===== src/rtl/hbm_channel_responder_pkg.sv =====
// Shared types and helpers for the HBM channel responder.
// The width and latency defaults below are the shared accelerator defaults.
// An integration that predefines these macros overrides them.
`ifndef HBM_AWIDTH
`define HBM_AWIDTH 32
`endif
`ifndef HBM_DWIDTH
`define HBM_DWIDTH 32
`endif
`ifndef MEM_LATENCY
`define MEM_LATENCY 2
`endif
`ifndef PSEUDO_CHANNEL_NUM
`define PSEUDO_CHANNEL_NUM 2
`endif

package hbm_channel_responder_pkg;

  // One entry per issued read; it travels alongside the memory latency.
  typedef struct packed {
    logic vld;
    logic oor;
  } tag_t;

  // An address is out of range when it is at or beyond the populated word count.
  function automatic logic addr_oor(input logic [63:0] addr, input logic [63:0] words);
    return addr >= words;
  endfunction

endpackage


===== src/rtl/hbm_rqst_fifo.sv =====
// Request FIFO holding read addresses until they can be issued to memory.
// The caller gates writes with full_o and reads with empty_o.
module hbm_rqst_fifo #(
  parameter int DEPTH = 8,
  parameter int AW    = 32,
  localparam int PTR_W = $clog2(DEPTH),
  localparam int CNT_W = PTR_W + 1
) (
  input  logic             clk_i,
  input  logic             rst_ni,
  input  logic             wr_en_i,
  input  logic [AW-1:0]    wr_data_i,
  input  logic             rd_en_i,
  output logic [AW-1:0]    rd_data_o,
  output logic [CNT_W-1:0] count_o,
  output logic             full_o,
  output logic             empty_o
);

  logic [AW-1:0]    mem_q [DEPTH];
  logic [PTR_W-1:0] wr_ptr_q, wr_ptr_d;
  logic [PTR_W-1:0] rd_ptr_q, rd_ptr_d;
  logic [CNT_W-1:0] count_q, count_d;

  // Next pointers and occupancy; simultaneous write and read leave count as is.
  always_comb begin
    wr_ptr_d = wr_ptr_q;
    rd_ptr_d = rd_ptr_q;
    if (wr_en_i) wr_ptr_d = wr_ptr_q + PTR_W'(1);
    if (rd_en_i) rd_ptr_d = rd_ptr_q + PTR_W'(1);
    count_d = count_q + CNT_W'(wr_en_i) - CNT_W'(rd_en_i);
  end

  // Control state is cleared on reset; stored addresses are left as they are.
  always_ff @(posedge clk_i or negedge rst_ni) begin
    if (!rst_ni) begin
      wr_ptr_q <= '0;
      rd_ptr_q <= '0;
      count_q  <= '0;
    end else begin
      wr_ptr_q <= wr_ptr_d;
      rd_ptr_q <= rd_ptr_d;
      count_q  <= count_d;
    end
  end

  // Address storage.
  always_ff @(posedge clk_i) begin
    if (wr_en_i) mem_q[wr_ptr_q] <= wr_data_i;
  end

  assign rd_data_o = mem_q[rd_ptr_q];
  assign count_o   = count_q;
  assign full_o    = (count_q == CNT_W'(DEPTH));
  assign empty_o   = (count_q == '0);

endmodule


===== src/rtl/hbm_channel_responder.sv =====
// HBM channel responder: queues edge read requests, issues them to a fixed
// latency backing memory and returns the data in request order.
module hbm_channel_responder
  import hbm_channel_responder_pkg::*;
#(
  parameter int          HBM_AWIDTH  = `HBM_AWIDTH,
  parameter int          HBM_DWIDTH  = `HBM_DWIDTH,
  parameter int          RQST_DEPTH  = 8,
  parameter int          FULL_THRESH = 6,
  parameter int          MEM_LATENCY = `MEM_LATENCY,
  parameter int unsigned MEM_WORDS   = 1 << 16
) (
  input  logic                  clk,
  input  logic                  rst,
  input  logic [HBM_AWIDTH-1:0] rd_hbm_edge_addr,
  input  logic                  rd_hbm_edge_valid,
  output logic                  hbm_controller_full,
  output logic [HBM_DWIDTH-1:0] hbm_controller_edge,
  output logic                  hbm_controller_valid,
  output logic                  mem_rd_en,
  output logic [HBM_AWIDTH-1:0] mem_rd_addr,
  input  logic [HBM_DWIDTH-1:0] mem_rd_data,
  input  logic                  mem_stall,
  output logic                  overflow_err
);

  localparam int CNT_W = $clog2(RQST_DEPTH) + 1;

  logic [CNT_W-1:0]      count;
  logic                  fifo_full;
  logic                  fifo_empty;
  logic [HBM_AWIDTH-1:0] head_addr;
  logic                  wr_en;
  logic                  issue;

  // Requests arriving at a full FIFO are dropped and flagged.
  assign wr_en = rd_hbm_edge_valid && !fifo_full;
  assign issue = !fifo_empty && !mem_stall;

  hbm_rqst_fifo #(
    .DEPTH (RQST_DEPTH),
    .AW    (HBM_AWIDTH)
  ) u_rqst_fifo (
    .clk_i     (clk),
    .rst_ni    (rst),
    .wr_en_i   (wr_en),
    .wr_data_i (rd_hbm_edge_addr),
    .rd_en_i   (issue),
    .rd_data_o (head_addr),
    .count_o   (count),
    .full_o    (fifo_full),
    .empty_o   (fifo_empty)
  );

  // Out-of-range addresses are still read; their data is replaced by zero later.
  assign mem_rd_en   = issue;
  assign mem_rd_addr = issue ? head_addr : '0;

  tag_t tag_in;
  tag_t tag_out;
  tag_t tag_q [MEM_LATENCY];

  assign tag_in  = '{vld: issue, oor: issue && addr_oor(64'(head_addr), 64'(MEM_WORDS))};
  assign tag_out = tag_q[MEM_LATENCY-1];

  // Tag shift register mirrors the memory latency so each tag exits with its data.
  always_ff @(posedge clk or negedge rst) begin
    if (!rst) begin
      for (int i = 0; i < MEM_LATENCY; i++) tag_q[i] <= '0;
    end else begin
      tag_q[0] <= tag_in;
      for (int i = 1; i < MEM_LATENCY; i++) tag_q[i] <= tag_q[i-1];
    end
  end

  logic                  valid_q, valid_d;
  logic [HBM_DWIDTH-1:0] edge_q, edge_d;
  logic                  full_q, full_d;
  logic                  ovf_q, ovf_d;

  // Response capture, registered backpressure and sticky overflow.
  always_comb begin
    valid_d = tag_out.vld;
    edge_d  = edge_q;
    if (tag_out.vld) edge_d = tag_out.oor ? '0 : mem_rd_data;
    full_d  = (count >= CNT_W'(FULL_THRESH));
    ovf_d   = ovf_q | (rd_hbm_edge_valid & fifo_full);
  end

  // Output registers.
  always_ff @(posedge clk or negedge rst) begin
    if (!rst) begin
      valid_q <= 1'b0;
      edge_q  <= '0;
      full_q  <= 1'b0;
      ovf_q   <= 1'b0;
    end else begin
      valid_q <= valid_d;
      edge_q  <= edge_d;
      full_q  <= full_d;
      ovf_q   <= ovf_d;
    end
  end

  assign hbm_controller_valid = valid_q;
  assign hbm_controller_edge  = edge_q;
  assign hbm_controller_full  = full_q;
  assign overflow_err         = ovf_q;

endmodule


===== config.mk =====
export PLATFORM = asap7
export DESIGN_NAME = hbm_channel_responder
export DESIGN_NICKNAME = d
export VERILOG_FILES = /design/src/rtl/hbm_channel_responder_pkg.sv /design/src/rtl/hbm_rqst_fifo.sv /design/src/rtl/hbm_channel_responder.sv
export SDC_FILE = /design/constraint.sdc
export NUM_CORES = 1
export LEC_CHECK = 0
export BUFFER_PORTS_ARGS = -buffer_cell BUFx2_ASAP7_75t_R
export CORE_MARGIN = 1
export CORE_UTILIZATION = 42
export CORNER = BC
export CTS_CLUSTER_DIAMETER = 30
export DETAILED_ROUTE_END_ITERATION = 10
export PLACE_DENSITY = 0.74
export SYNTH_ARGS = -nofsm -noshare
export SYNTH_HDL_FRONTEND = slang
export SYNTH_HIERARCHICAL = 1
export SYNTH_MINIMUM_KEEP_SIZE = 0
export SYNTH_SLANG_ARGS = --single-unit

===== constraint.sdc =====
# times in ps, capacitances in fF
create_clock -name clk -period 240 [get_ports clk]
set_input_delay 36 -clock clk [delete_from_list [all_inputs] [get_ports clk]]
set_output_delay 36 -clock clk [all_outputs]
set_load 1 [all_outputs]

Yosys cells after proc, flatten, opt, wreduce, memory -nomap -nowiden. Memory sizes are Yosys's and may differ from the RTL's. Index checks and enable logic that the tools add are counted.

Flip-flop bits (word level): 49. Output and inout port bits: 68. Memories: 1. Bits in read-only memories: 0. Memory bits (writable): 256. Latch bits: 0. Logic and storage cells: 32.

Eq/ne operators: 1. Bitwise logic cells: 2. Shift operators: 0. Multiplexer cells: 4. Add/sub/neg operators: 4. Divide/modulo/power cells: 0. Reduce and logical (&&, ||, !) cells: 7. $lt $le $gt $ge: 2. Multiply operators: 0.

Memory list: u_rqst_fifo.mem_q (words 8, bits a word 32, read ports 1, clocked after Yosys merged registers in 0, wr ports 1, RTL line hbm_rqst_fifo.sv:20) `logic [AW-1:0] mem_q [DEPTH];`.

Operator list (count): $mux 32 (2); $ge 32x17->1 const B (1); $add 3x1->3 const B (2); $add 4x1->4 (1); $eq 4x4->1 const B (1); $ge 4x3->1 const B (1); $logic_not 4->1 (1); $sub 4x1->4 (1); $logic_and 1x1->1 (3); $logic_not 1->1 (3); $mux 1 (2); $and 1x1->1 (1); $or 1x1->1 (1).

Depth between registers and ports, before layout. Gate-level depths: netlist (run 1).

Depth after elaboration: 5. Gate-level depth with buffers: 10.

Modules after synthesis. The synthesis (run 1) kept the hierarchy.

By module, submodules not included: hbm_rqst_fifo (area an instance 174.683 um^2, cells an instance 1343, sequential area each 78.440 um^2, times used 1); hbm_channel_responder (area an instance 26.783 um^2, cells an instance 196, sequential area each 14.784 um^2, times used 1).

Worst setup path before layout (run 1). No wires, ideal clock.

Kind: register -> register. Start: reg u_rqst_fifo.count_q[0], in the netlist u_rqst_fifo/count_o[0]. End: reg u_rqst_fifo.count_q[2], in the netlist u_rqst_fifo/count_o[2]. Path buffers: 1. Stages on the path, launching flop included: 10. Setup time: 14.7 ps. Arrival time: 240.5 ps. Clock period less this slack: 255.1 ps. Path slack: -15.1 ps. Cells stage by stage: DFFASRHQNx1 AND3x1 AND2x2 NOR2x1 BUFx2 XOR2x2 OR2x2 FAx1 XNOR2x2 XNOR2x2.

RTL lines: from (decl) (RTL line hbm_rqst_fifo.sv:23) `logic [CNT_W-1:0] count_q, count_d;`; from (signal assigned) (RTL line hbm_rqst_fifo.sv:43) `count_q <= count_d;`; $logic_not 4->1 (RTL line hbm_rqst_fifo.sv:55) `assign empty_o = (count_q == '0);`; via fifo_empty (RTL line hbm_channel_responder.sv:31) `logic fifo_empty;`; $logic_not 1->1 (RTL line hbm_channel_responder.sv:38) `assign issue = !fifo_empty && !mem_stall;`; $logic_and 1x1->1 (RTL line hbm_channel_responder.sv:38); via mem_rd_en (RTL line hbm_channel_responder.sv:20) `output logic mem_rd_en,`; $sub 4x1->4 (RTL line hbm_rqst_fifo.sv:31) `count_d = count_q + CNT_W'(wr_en_i) - CNT_W'(rd_en_i);`; via u_rqst_fifo.count_d[2] (RTL line hbm_rqst_fifo.sv:23).

The timed path passes the listed nets, and every way through them passes these cells. A chain may end at the register's enable or synchronous reset.

Worst setup path in the final report (run 1).
Start: reg u_rqst_fifo.rd_ptr_q[1]. End: out mem_rd_addr[2].

Longest elaborated chain between the ends: 2.

Ends and longest elaborated chain: from (decl) (RTL line hbm_rqst_fifo.sv:22) `logic [PTR_W-1:0] rd_ptr_q, rd_ptr_d;`; from (signal assigned) (RTL line hbm_rqst_fifo.sv:42) `rd_ptr_q <= rd_ptr_d;`; $mem_v2 8x32; via head_addr[2] (RTL line hbm_channel_responder.sv:32) `logic [HBM_AWIDTH-1:0] head_addr;`; $mux 32 (RTL line hbm_channel_responder.sv:57) `assign mem_rd_addr = issue ? head_addr : '0;`; to (decl) (RTL line hbm_channel_responder.sv:21) `output logic [HBM_AWIDTH-1:0] mem_rd_addr,`.

The timed path passes the listed nets, and every way through them passes these cells.

==> impl_table.tex, run 1 <==
\begin{tabular}{lr}
\hline
Metric & Value \\
\hline
\multicolumn{2}{l}{\textbf{Critical path}} \\
Kind of launch point of the worst setup path & register \\
Critical path cell sequence & BUFx6f > BUFx12f > BUFx6f > NAND2x1 > OA211x2 > OR4x1 > AND2x2 > BUFx2 \\
Arrival @ worst endpoint & $\sim$270 ps \\
Sort of element at the end of the critical path & output port \\
Req. time, crit path & between 200 and 250 ps \\
Cell repeated most along the worst path & BUFx6f \\
Delay of the slowest cell on the worst path & approximately 50 ps \\
Path type of the worst setup path & register to output port \\
Maximum fanout count along the critical path & 11 \\
CP max stage cell & DFFASRHQNx1 \\
\multicolumn{2}{l}{\textbf{Layout}} \\
Number of fill cells & $\sim$2,200 \\
Register Area & slightly above 90 um\^{}2 \\
Multi-input gate area in the final layout & approximately 89 um\^{}2 \\
N\_diodes & 0 \\
Area Overhead vs Synth & 16.5\% \\
Nets & 1,895 \\
Share of layout cells above drive strength 1 & 0.323 \\
Non-filler instance count after layout & about 2,000 \\
Final core utilization & 0.497 \\
\multicolumn{2}{l}{\textbf{Yosys}} \\
Sequential area share after synthesis & 0.463 \\
Number of distinct library cell variants in the gate-level netlist after synthesis & 28 \\
Share of the synthesized area in the top cell type & 0.371 \\
Leading area contributor after synthesis & DFFHQNx1 \\
Area contributors post-synth & DFFHQNx1 (37\%), AO21x1 (11\%), NOR2x1 (9.9\%) \\
Post-synth ARST share & 0.161 \\
Mean instance size in the synthesized netlist & around 0.13 um\^{}2 \\
\#FFs+latches synth & roughly 300 \\
Post-synthesis instance area & about 200 um\^{}2 \\
Cells after synthesis & 1,539 \\
Top\_reg\_cell synth & DFFHQNx1 \\
Synth top cells by count & AO21x1 (256), DFFHQNx1 (256), NOR2x1 (227) \\
Warning count from the yosys run & 33 \\
\multicolumn{2}{l}{\textbf{STA}} \\
Number of slew-limit violations in the final report & 0 \\
Final-layout worst hold slack & between 1 and 1.5 ps \\
Final period demand of the worst path & between 300 and 400 ps \\
RSZ-0062 raised after global routing & true \\
Final setup violation count & 42 \\
Worst setup skew after layout & between 7 and 8 ps \\
Setup ws final & -70.4 ps \\
Normalized max-slew margin & 0.448 \\
Final hold viol count & 0 \\
Max Freq & between 3000 and 4000 MHz \\
Worst-Margin Slew & $\sim$180 ps \\
Fin crit share & 1.29 \\
Setup Total Neg Slack & -2101 ps \\
\multicolumn{2}{l}{\textbf{Route}} \\
Amount of wire on M3 after detailed routing & 1.99 mm \\
Detailed-route via count & roughly 14,000 \\
Avg WL per Cell & about 2.1 um \\
Sum of routed wire length over all layers & roughly 4.2 mm \\
Drt first-iter violations & 336 \\
Length of the first detailed-routing pass in iterations & 4 \\
Routed M2 length & between 1.5 and 2 mm \\
Count of nets left with antenna violations after detail routing & 0 \\
Post-detailed-route via-to-cell ratio & 6.93 \\
M4 wire len & roughly 350 um \\
DRC violations left & 0 \\
\multicolumn{2}{l}{\textbf{Power and ir drop}} \\
Max IR drop VDD & approximately 16 mV \\
Total internal power & around 7.4 mW \\
Power density cells & around 47,000 nW/um\^{}2 \\
Overall power consumption & between 10 and 15 mW \\
P\_leak & $\sim$140 nW \\
Switching share of total power & 0.328 \\
Combinational fraction of design power & 0.473 \\
Sequential Power Share & 0.391 \\
Sw Pwr & 3.60 mW \\
Clock Power Share & 0.137 \\
\multicolumn{2}{l}{\textbf{Clock tree}} \\
Clock latency on the worst-skew pair & approximately 70 ps \\
Total CTS buffers & 17 \\
Clock transition at the registers of the reported paths & around 18 ps \\
Buffer depth of the longest clock path & 3 \\
TritonCTS clock tree & built \\
Htree depth & 1 \\
Clock Root Buffer & BUFx8 \\
CTS sink cnt & around 310 \\
\multicolumn{2}{l}{\textbf{Die}} \\
Die Span X & $\sim$24 um \\
Top-level I/O count & between 100 and 150 \\
Height of the chip & 23.9 um \\
Die footprint & 571 um\^{}2 \\
Core ar. & 472 um\^{}2 \\
Initial cell density of the core & 0.426 \\
Num rows & 80 \\
\multicolumn{2}{l}{\textbf{Status}} \\
Violations in the final reports & setup timing \\
Run status & finished, violations left \\
\multicolumn{2}{l}{\textbf{Global routing}} \\
Number of global-route vias before repair & 12,600 \\
First-pass GRT wire length & approximately 6.4 mm \\
Maximum number of pins on one net before global-route repair & 50 \\
Total congestion overflow after global routing & 0 \\
Overall global routing resource usage & 0.0843 \\
\multicolumn{2}{l}{\textbf{Worst hold path}} \\
Hold Crit Class & input pin to register \\
\multicolumn{2}{l}{\textbf{Flow run}} \\
Maximum Capacitance Violations & 0 \\
\multicolumn{2}{l}{\textbf{Placement}} \\
Port Buffers & between 100 and 150 \\
Placed cell count & 1,849 \\
HPWL Detailed & approximately 2.7 mm \\
Final GP Congestion & roughly 0.55 \\
\hline
\end{tabular}
cells in the final DEF, fill, tap and decap left out, types with 5 or more instances in the layout:
cell type | netlist | layout
AO21x1 | 256 | 256
TIEHIx1 | 2 | 49
BUFx6f | 23 | 30
BUFx16f | 0 | 14
INVx1 | 175 | 174
NAND2x1 | 160 | 159
BUFx12f | 8 | 13
NOR2x1 | 227 | 224
DFFHQNx1 | 256 | 256
BUFx2 | 52 | 203
XNOR2x2 | 8 | 8
AND4x2 | 0 | 5
OA211x2 | 128 | 128
AND2x2 | 39 | 38
BUFx4f | 11 | 6
OA21x2 | 36 | 36
BUFx3 | 19 | 77
DFFASRHQNx1 | 49 | 49
OR4x1 | 35 | 34
AND3x1 | 36 | 34
path summary, 6_finish.rpt:
kind | from | to | slack, ps | depth (start not counted)
max | u_rqst_fifo/rd_ptr_q[1] | mem_rd_addr[2] | -70 | 8
min | rd_hbm_edge_addr[1] | u_rqst_fifo/mem_q[6][1] | 1 | 3
max reg2reg | u_rqst_fifo/rd_ptr_q[1] | tag_q[2] | -22 | 10
min reg2reg | tag_q[3] | valid_d | 31 | 1
max in group asynchronous | rst | u_rqst_fifo/rd_ptr_q[2] | 187 | 2
min in group asynchronous | rst | hbm_controller_edge[9] | 10 | 2
stage by stage:
stage	setup WS (ps)	cell area, um^2
final	-70.4	235
after global routing	-76.8	235
after CTS	-66.9	230
after detailed placement	-4.70	215
after global placement	-3.80	215
after floorplan	2.72	204
critical path: cells and delay by family, from the launching register on:
kind / cells / cell delay, ps
buf+inv: 4 / 69
compound gates: 1 / 27
flops: 1 / 50
simple gates: 3 / 53
flip-flops by register name (all words and copies together), names as in the netlist:
signal and flops:
tag_out 1, overflow_err 1, tag_q 2, u_rqst_fifo/count_o 4
u_rqst_fifo/wr_ptr_q 3, hbm_controller_valid 1, u_rqst_fifo/rd_ptr_q 3, u_rqst_fifo/mem_q 256
hbm_controller_full 1, valid_d 1, hbm_controller_edge 32
timing repair:
action | 4_1_cts | 5_1_grt
pin swaps | 10 | 14
setup buffers | 11 | 12
hold buffers | 71 | 13
endpoints found under the hold margin | 288 | 27
setup endpoints to repair | 33 | 42
resized for setup | 31 | 48
cloned | 4 | 7
layout make-up:
type	count	area share
Sequential cell	305	0.397
Multi-Input combinational cell	943	0.378
Timing Repair Buffer	332	0.131
Inverter	178	0.0335
Clock buffer	27	0.0296
Tap cell	160	0.0199
Tie cell	49	0.00913
Clock inverter	3	0.00143
power groups by stage:
stage                     Combinational, mW  Clock, mW  Sequential (mW)
after floorplan                        3.99          0             4.26
after global placement                 4.64          0             4.33
after detailed placement               4.67          0             4.34
after CTS                              4.92       1.51             4.28
after global routing                   5.40       1.56             4.33
final                                  5.18       1.50             4.28
cells by family after synthesis:
| family | Yosys count | share of synthesized area |
|---|---|---|
| AND/OR/NAND/NOR | 509 | 0.225 |
| AO/OA/AOI/OAI | 422 | 0.205 |
| flip-flops | 305 | 0.463 |
| buffers and inverters | 291 | 0.0994 |
| XOR/XNOR | 9 | 0.00716 |
| other | 2 | 0.000434 |
| adder cells (fa/ha/maj) | 1 | 0.00101 |
routing by layer:
metal,vias up,global-route usage,part of all wire
M4,111,0.0144,0.085
M5,0,0.0160,0.026
M2,7462,0.208,0.41
M6,0,0,0
M7,-,0,0
M3,728,0.172,0.48
M1,5541,-,-
Note: power is estimated with default switching activity, not from simulation.
==> inputs of run 2 (changes only) <==
Settings changed: ABC_AREA from default to 1, CELL_PAD_IN_SITES_DETAIL_PLACEMENT from default to 0, CELL_PAD_IN_SITES_GLOBAL_PLACEMENT from default to 1, PLACE_DENSITY 0.74 to 0.86.
==> run 2 against run 1 <==
The run still ends with setup timing unresolved. Combinational power is 25% higher. Global-route usage grew 0.72 points. Critical path depth unchanged. Final area up 9.0%. Power increased by 9.3%. Count of clock-buffer cells in the layout fell by 3. Sequential power fell by 6.3%. Highest routed layer unchanged.
==> impl_table.tex, run 2 <==
\begin{tabular}{lr}
\hline
Metric & Value \\
\hline
\multicolumn{2}{l}{\textbf{Status}} \\
Run status & finished, violations left \\
Violations in the final reports & setup timing \\
\multicolumn{2}{l}{\textbf{Die}} \\
Die Span X & 24.3 um (+1.6\%) \\
Top-level I/O count & 136 (unchanged) \\
Die footprint & 589 um\^{}2 (+3.1\%) \\
Num rows & 82 (+2.5\%) \\
Core ar. & 493 um\^{}2 (+4.3\%) \\
Height of the chip & 24.3 um (+1.6\%) \\
Initial cell density of the core & 0.423 (-0.00341) \\
\multicolumn{2}{l}{\textbf{Clock tree}} \\
Htree depth & 1 (unchanged) \\
TritonCTS clock tree & built \\
Buffer depth of the longest clock path & 3 (unchanged) \\
Clock transition at the registers of the reported paths & 18 ps (about the same) \\
Clock Root Buffer & BUFx8 \\
Clock latency on the worst-skew pair & 68 ps (about the same) \\
CTS sink cnt & 305 (unchanged) \\
Total CTS buffers & 18 (+1) \\
\multicolumn{2}{l}{\textbf{STA}} \\
Final period demand of the worst path & 299 ps (-11.6 ps) \\
Final setup violation count & 98 (+130\%) \\
Normalized max-slew margin & 0.484 (+0.0363) \\
Number of slew-limit violations in the final report & 0 (unchanged) \\
Setup ws final & -58.8 ps (+11.6 ps) \\
Final hold viol count & 0 (unchanged) \\
RSZ-0062 raised after global routing & true \\
Fin crit share & 1.24 (-0.0483) \\
Worst setup skew after layout & 7.68 ps (+0.196 ps) \\
Worst-Margin Slew & 165 ps (-11.6 ps) \\
Max Freq & 3350 MHz (+3.9\%) \\
Setup Total Neg Slack & -1870 ps (+231 ps) \\
\multicolumn{2}{l}{\textbf{Layout}} \\
Register Area & 93.2 um\^{}2 (unchanged) \\
Most common library cell in the layout ignoring fill and taps & OA21x2 \\
Multi-input gate area in the final layout & 104 um\^{}2 (+17\%) \\
Largest register by flop count & u\_rqst\_fifo/mem\_q \\
Nets & 1,963 (+3.6\%) \\
Number of flip-flops under the largest register name & 256 (unchanged) \\
Area Overhead vs Synth & 22.8\% \\
N\_diodes & 0 (unchanged) \\
Commonest cells after routing, fill and taps aside & OA21x2 (291), NAND2x1 (279), DFFHQNx1 (256) \\
Share of layout cells above drive strength 1 & 0.442 (+0.119) \\
Number of fill cells & 2,375 (+8.1\%) \\
Final Instance Area & 256 um\^{}2 (+9.0\%) \\
Non-filler instance count after layout & 2,070 (+3.7\%) \\
Final core utilization & 0.519 (+0.0224) \\
\multicolumn{2}{l}{\textbf{Yosys}} \\
Post-synthesis instance area & 208 um\^{}2 (+3.4\%) \\
Cells after synthesis & 1,523 (-1.0\%) \\
Warning count from the yosys run & 33 (unchanged) \\
Mean instance size in the synthesized netlist & 0.137 um\^{}2 (+4.5\%) \\
\multicolumn{2}{l}{\textbf{Critical path}} \\
Maximum fanout count along the critical path & 30 (+19) \\
Req. time, crit path & 204 ps (about the same) \\
Sort of element at the end of the critical path & output port \\
Arrival @ worst endpoint & 263 ps (-12 ps) \\
Kind of launch point of the worst setup path & register \\
Path type of the worst setup path & register to output port \\
\multicolumn{2}{l}{\textbf{Global routing}} \\
Maximum number of pins on one net before global-route repair & 50 (unchanged) \\
First-pass GRT wire length & 6.98 mm (+9.9\%) \\
Total congestion overflow after global routing & 0 (unchanged) \\
GR Util M3 & 0.191 (+0.0197) \\
Number of global-route vias before repair & 13,300 (+6.1\%) \\
Global-route layer with the greatest usage & M2 \\
GR Util M4 & 0.0139 (-0.000467) \\
Overall global routing resource usage & 0.0914 (+0.00715) \\
Global routing usage on M2 & 0.223 (+0.0148) \\
\multicolumn{2}{l}{\textbf{Route}} \\
Length of the first detailed-routing pass in iterations & 4 (unchanged) \\
Post-detailed-route via-to-cell ratio & 7.03 (+1.4\%) \\
Count of nets left with antenna violations after detail routing & 0 (unchanged) \\
Sum of routed wire length over all layers & 4.69 mm (+12\%) \\
Detailed-route via count & 14,600 (+5.1\%) \\
Drt first-iter violations & 212 (-37\%) \\
DRC violations left & 0 (unchanged) \\
Avg WL per Cell & 2.26 um (+8.5\%) \\
\multicolumn{2}{l}{\textbf{Placement}} \\
Port Buffers & 135 (unchanged) \\
Placed cell count & 1,825 (-1.3\%) \\
Placed standard-cell area & 224 um\^{}2 (+4.2\%) \\
HPWL Detailed & 2.70 mm (+0.26\%) \\
Final GP Congestion & 0.548 (-0.42\%) \\
\multicolumn{2}{l}{\textbf{Power and ir drop}} \\
Overall power consumption & 12.0 mW (+9.3\%) \\
Max IR drop VDD & 13.0 mV (-17\%) \\
P\_leak & 156 nW (+8.1\%) \\
Power density cells & 46,800 nW/um\^{}2 (+0.32\%) \\
\multicolumn{2}{l}{\textbf{Flow run}} \\
Maximum Capacitance Violations & 0 (unchanged) \\
\multicolumn{2}{l}{\textbf{Worst hold path}} \\
Hold Crit Class & input pin to register \\
\hline
\end{tabular}
==> run 2: worst max-delay path: stages (launching register included) <==
cell	delay, ps
DFFASRHQNx1	47
INVx2	16
BUFx6f	20
AO21x1	26
AOI21x1	11
OAI21x1	8
NAND2x1	18
AND2x2	17
BUFx3	12
==> run 2: stage by stage <==
stage                     setup WS (ps)  hold WS (ps)
after floorplan                   -8.60          19.1
after global placement             2.51          30.9
after detailed placement           4.69          31.6
after CTS                         -53.9       0.00786
after global routing              -67.4        0.0475
final                             -58.8          2.55
==> run 2: layer usage <==
metal  routed length [um]  vias up
M2                   1920     8073
M5                    113        0
M4                    337      113
M3                   2320      684
M6                      0        0
M7                      0        -
M1                      -     5683
==> run 2: area by class of cell <==
cell class | instances | share of cell area
Multi-Input combinational cell | 1036 | 0.405
Clock inverter | 8 | 0.00439
Sequential cell | 305 | 0.364
Timing Repair Buffer | 409 | 0.160
Tap cell | 164 | 0.0187
Tie cell | 49 | 0.00838
Inverter | 75 | 0.0135
Clock buffer | 24 | 0.0255
==> run 2: where the power goes <==
part / internal [mW] / switching (mW) / total [mW]
clock: 0.783 / 0.720 / 1.50
sequential: 3.38 / 0.629 / 4.01
combinational: 3.54 / 2.92 / 6.46
total: 7.70 / 4.27 / 12.0
==> run 2: what timing repair did <==
item	in CTS	in global routing
gates cloned	14	9
hold buffers	130	5
pin swaps	26	72
setup buffers	25	31
endpoints found under the setup margin	33	60
hold endpoints to repair	273	15
resized for setup	45	69
==> run 2: path summary, 6_finish.rpt <==
kind                       slack (ps)                     from  cells after the start                       end
max                               -59  u_rqst_fifo/rd_ptr_q[1]                      8           mem_rd_addr[21]
max reg2reg                        -8   u_rqst_fifo/count_o[2]                     10  u_rqst_fifo/mem_q[6][30]
min                                 3      rd_hbm_edge_addr[4]                      3   u_rqst_fifo/mem_q[3][4]
max in group asynchronous         192                      rst                      2   u_rqst_fifo/rd_ptr_q[0]
min reg2reg                        28                 tag_q[3]                      1                   valid_d
min in group asynchronous          13                      rst                      2   hbm_controller_edge[23]
==> inputs of run 3 (changes only) <==
Settings changed: ABC_AREA 1 to default.
==> run 3 against run 2 <==
Critical path type unchanged. Register-to-register slack worse by 5 ps. The run still ends with setup timing unresolved. Count of clock-buffer cells in the layout down 1. Routed wire length down 10%. Die area down 3.0%. Flip-flop and latch count unchanged. Worst setup slack worse by 8.5 ps. Via count down 4.0%. Fmax down 2.8%. First-iteration DRC count up 87%. Sequential power up 6.7%. Clock power down 6%.
==> impl_table.tex, run 3 (synthesis gave the netlist of run 1 again) <==
\begin{tabular}{lr}
\hline
Metric & Value \\
\hline
\multicolumn{2}{l}{\textbf{Layout}} \\
Area Overhead vs Synth & 16.7\% \\
Commonest cells after routing, fill and taps aside & AO21x1 (256), DFFHQNx1 (256), BUFx2 (229) \\
N\_diodes & 0 (unchanged) \\
Largest register by flop count & u\_rqst\_fifo/mem\_q \\
Register Area & 93.2 um\^{}2 (unchanged) \\
Final core utilization & 0.498 (-0.0216) \\
Number of flip-flops under the largest register name & 256 (unchanged) \\
Number of fill cells & 2,308 (-2.8\%) \\
Nets & 1,915 (-2.4\%) \\
Multi-input gate area in the final layout & 88.9 um\^{}2 (-14\%) \\
Share of layout cells above drive strength 1 & 0.331 (-0.111) \\
\multicolumn{2}{l}{\textbf{Placement}} \\
Final GP Congestion & 0.559 (+1.9\%) \\
HPWL Detailed & 2.77 mm (+2.7\%) \\
Port Buffers & 135 (unchanged) \\
\multicolumn{2}{l}{\textbf{STA}} \\
Max Freq & 3250 MHz (-2.8\%) \\
Final hold viol count & 0 (unchanged) \\
Setup ws final & -67.3 ps (-8.53 ps) \\
RSZ-0062 raised after global routing & true \\
Final period demand of the worst path & 307 ps (+8.53 ps) \\
Worst-Margin Slew & 185 ps (+20.4 ps) \\
Worst setup skew after layout & 7.97 ps (+0.292 ps) \\
Normalized max-slew margin & 0.420 (-0.0636) \\
Fin crit share & 1.28 (+0.0356) \\
Setup Total Neg Slack & -2000 ps (-129 ps) \\
Number of slew-limit violations in the final report & 0 (unchanged) \\
Final setup violation count & 33 (-66\%) \\
\multicolumn{2}{l}{\textbf{Critical path}} \\
Req. time, crit path & 204 ps (about the same) \\
Sort of element at the end of the critical path & output port \\
Path type of the worst setup path & register to output port \\
Maximum fanout count along the critical path & 13 (-57\%) \\
Arrival @ worst endpoint & 271 ps (+9 ps) \\
Kind of launch point of the worst setup path & register \\
Critical path cell sequence & BUFx6f > BUFx12f > BUFx4 > OA211x2 > OR4x1 > AND2x2 > BUFx2 \\
CP max stage cell & DFFASRHQNx1 \\
Delay of the slowest cell on the worst path & 45 ps (about the same) \\
\multicolumn{2}{l}{\textbf{Clock tree}} \\
Clock Root Buffer & BUFx8 \\
Clock latency on the worst-skew pair & 68 ps (about the same) \\
CTS sink cnt & 305 (unchanged) \\
Clock transition at the registers of the reported paths & 18 ps (about the same) \\
Htree depth & 1 (unchanged) \\
TritonCTS clock tree & built \\
Buffer depth of the longest clock path & 3 (unchanged) \\
Total CTS buffers & 17 (-1) \\
\multicolumn{2}{l}{\textbf{Die}} \\
Initial cell density of the core & 0.426 (+0.00341) \\
Num rows & 80 (-2.4\%) \\
Core ar. & 472 um\^{}2 (-4.1\%) \\
Top-level I/O count & 136 (unchanged) \\
Die Span X & 23.9 um (-1.5\%) \\
Die footprint & 571 um\^{}2 (-3.0\%) \\
Height of the chip & 23.9 um (-1.5\%) \\
\multicolumn{2}{l}{\textbf{Power and ir drop}} \\
Max IR drop VDD & 15.1 mV (+16\%) \\
P\_leak & 144 nW (-7.8\%) \\
Power density cells & 46,000 nW/um\^{}2 (-1.8\%) \\
\multicolumn{2}{l}{\textbf{Worst hold path}} \\
Hold Crit Class & input pin to register \\
\multicolumn{2}{l}{\textbf{Global routing}} \\
Number of global-route vias before repair & 12,800 (-3.8\%) \\
Maximum number of pins on one net before global-route repair & 50 (unchanged) \\
Total congestion overflow after global routing & 0 (unchanged) \\
Overall global routing resource usage & 0.0866 (-0.00483) \\
First-pass GRT wire length & 6.50 mm (-6.8\%) \\
\multicolumn{2}{l}{\textbf{Route}} \\
Avg WL per Cell & 2.08 um (-7.9\%) \\
M4 wire len & 324 um (-3.9\%) \\
Sum of routed wire length over all layers & 4.20 mm (-10\%) \\
Routed M2 length & 1.78 mm (-7.0\%) \\
Amount of wire on M3 after detailed routing & 1.99 mm (-14\%) \\
Post-detailed-route via-to-cell ratio & 6.93 (-1.4\%) \\
Detailed-route via count & 14,000 (-4.0\%) \\
DRC violations left & 0 (unchanged) \\
Length of the first detailed-routing pass in iterations & 4 (unchanged) \\
Drt first-iter violations & 396 (+87\%) \\
Count of nets left with antenna violations after detail routing & 0 (unchanged) \\
\multicolumn{2}{l}{\textbf{Status}} \\
Run status & finished, violations left \\
Violations in the final reports & setup timing \\
\multicolumn{2}{l}{\textbf{Flow run}} \\
Maximum Capacitance Violations & 0 (unchanged) \\
\hline
\end{tabular}
run 3: timing repair:
| item | 4_1_cts | 5_1_grt |
|---|---|---|
| setup endpoints to repair | 34 | 48 |
| gates resized for setup | 44 | 24 |
| gates cloned | 4 | 2 |
| hold buffers | 108 | 5 |
| setup buffers | 10 | 7 |
| endpoints found under the hold margin | 291 | 15 |
| pin swaps | 15 | 18 |
run 3: critical path: cells and delay by family (launching register included):
family / cells / cell delay (ps)
buf+inv: 4 / 83
simple gates: 2 / 44
compound gates: 1 / 23
flops: 1 / 45
run 3: power breakdown:
| group | switching, mW | internal [mW] | leakage [nW] |
|---|---|---|---|
| clock network | 0.680 | 0.733 | 6.46 |
| registers | 0.722 | 3.56 | 44.6 |
| logic | 2.19 | 2.92 | 92.9 |
run 3: layout make-up:
type | count | area share
sequential | 305 | 0.396
multi-input combinational | 942 | 0.378
timing repair buffer | 353 | 0.135
inverter | 178 | 0.0334
clock buffer | 23 | 0.0261
tap | 160 | 0.0198
tie | 49 | 0.00912
clock inverter | 6 | 0.00223
run 3: worst paths after layout:
kind                                         start                        to  slack (ps)  cells after the start
setup / recovery           u_rqst_fifo/rd_ptr_q[1]            mem_rd_addr[0]         -67                      7
hold / removal                rd_hbm_edge_addr[24]  u_rqst_fifo/mem_q[0][24]           3                      3
setup reg to reg           u_rqst_fifo/rd_ptr_q[1]                  tag_q[2]         -13                      9
hold reg to reg                           tag_q[2]                tag_out[0]          31                      1
max in group asynchronous                      rst   u_rqst_fifo/wr_ptr_q[2]         188                      2
min in group asynchronous                      rst   hbm_controller_edge[16]           3                      2
run 3: stage by stage:
step	total power, mW	cells	hold WS (ps)	setup slack, ps	cell area (um^2)
4_1_cts	10.7	2003	0.0705	-68.2	233
3_3_place_gp	9.00	1852	30.9	-4.60	215
2_1_floorplan	8.25	1586	19.1	2.72	204
6_report	10.8	2016	2.89	-67.3	235
3_5_place_dp	9.04	1852	31.3	-6.40	215
5_1_grt	11.2	2016	0.186	-79.5	235
run 3: per-layer routing:
layer	up-vias	part of all wire	GRT usage
M7	-	0	0
M6	0	0	0
M5	0	0.025	0.0151
M4	102	0.077	0.0133
M3	741	0.47	0.173
M2	7556	0.42	0.221
M1	5579	-	-
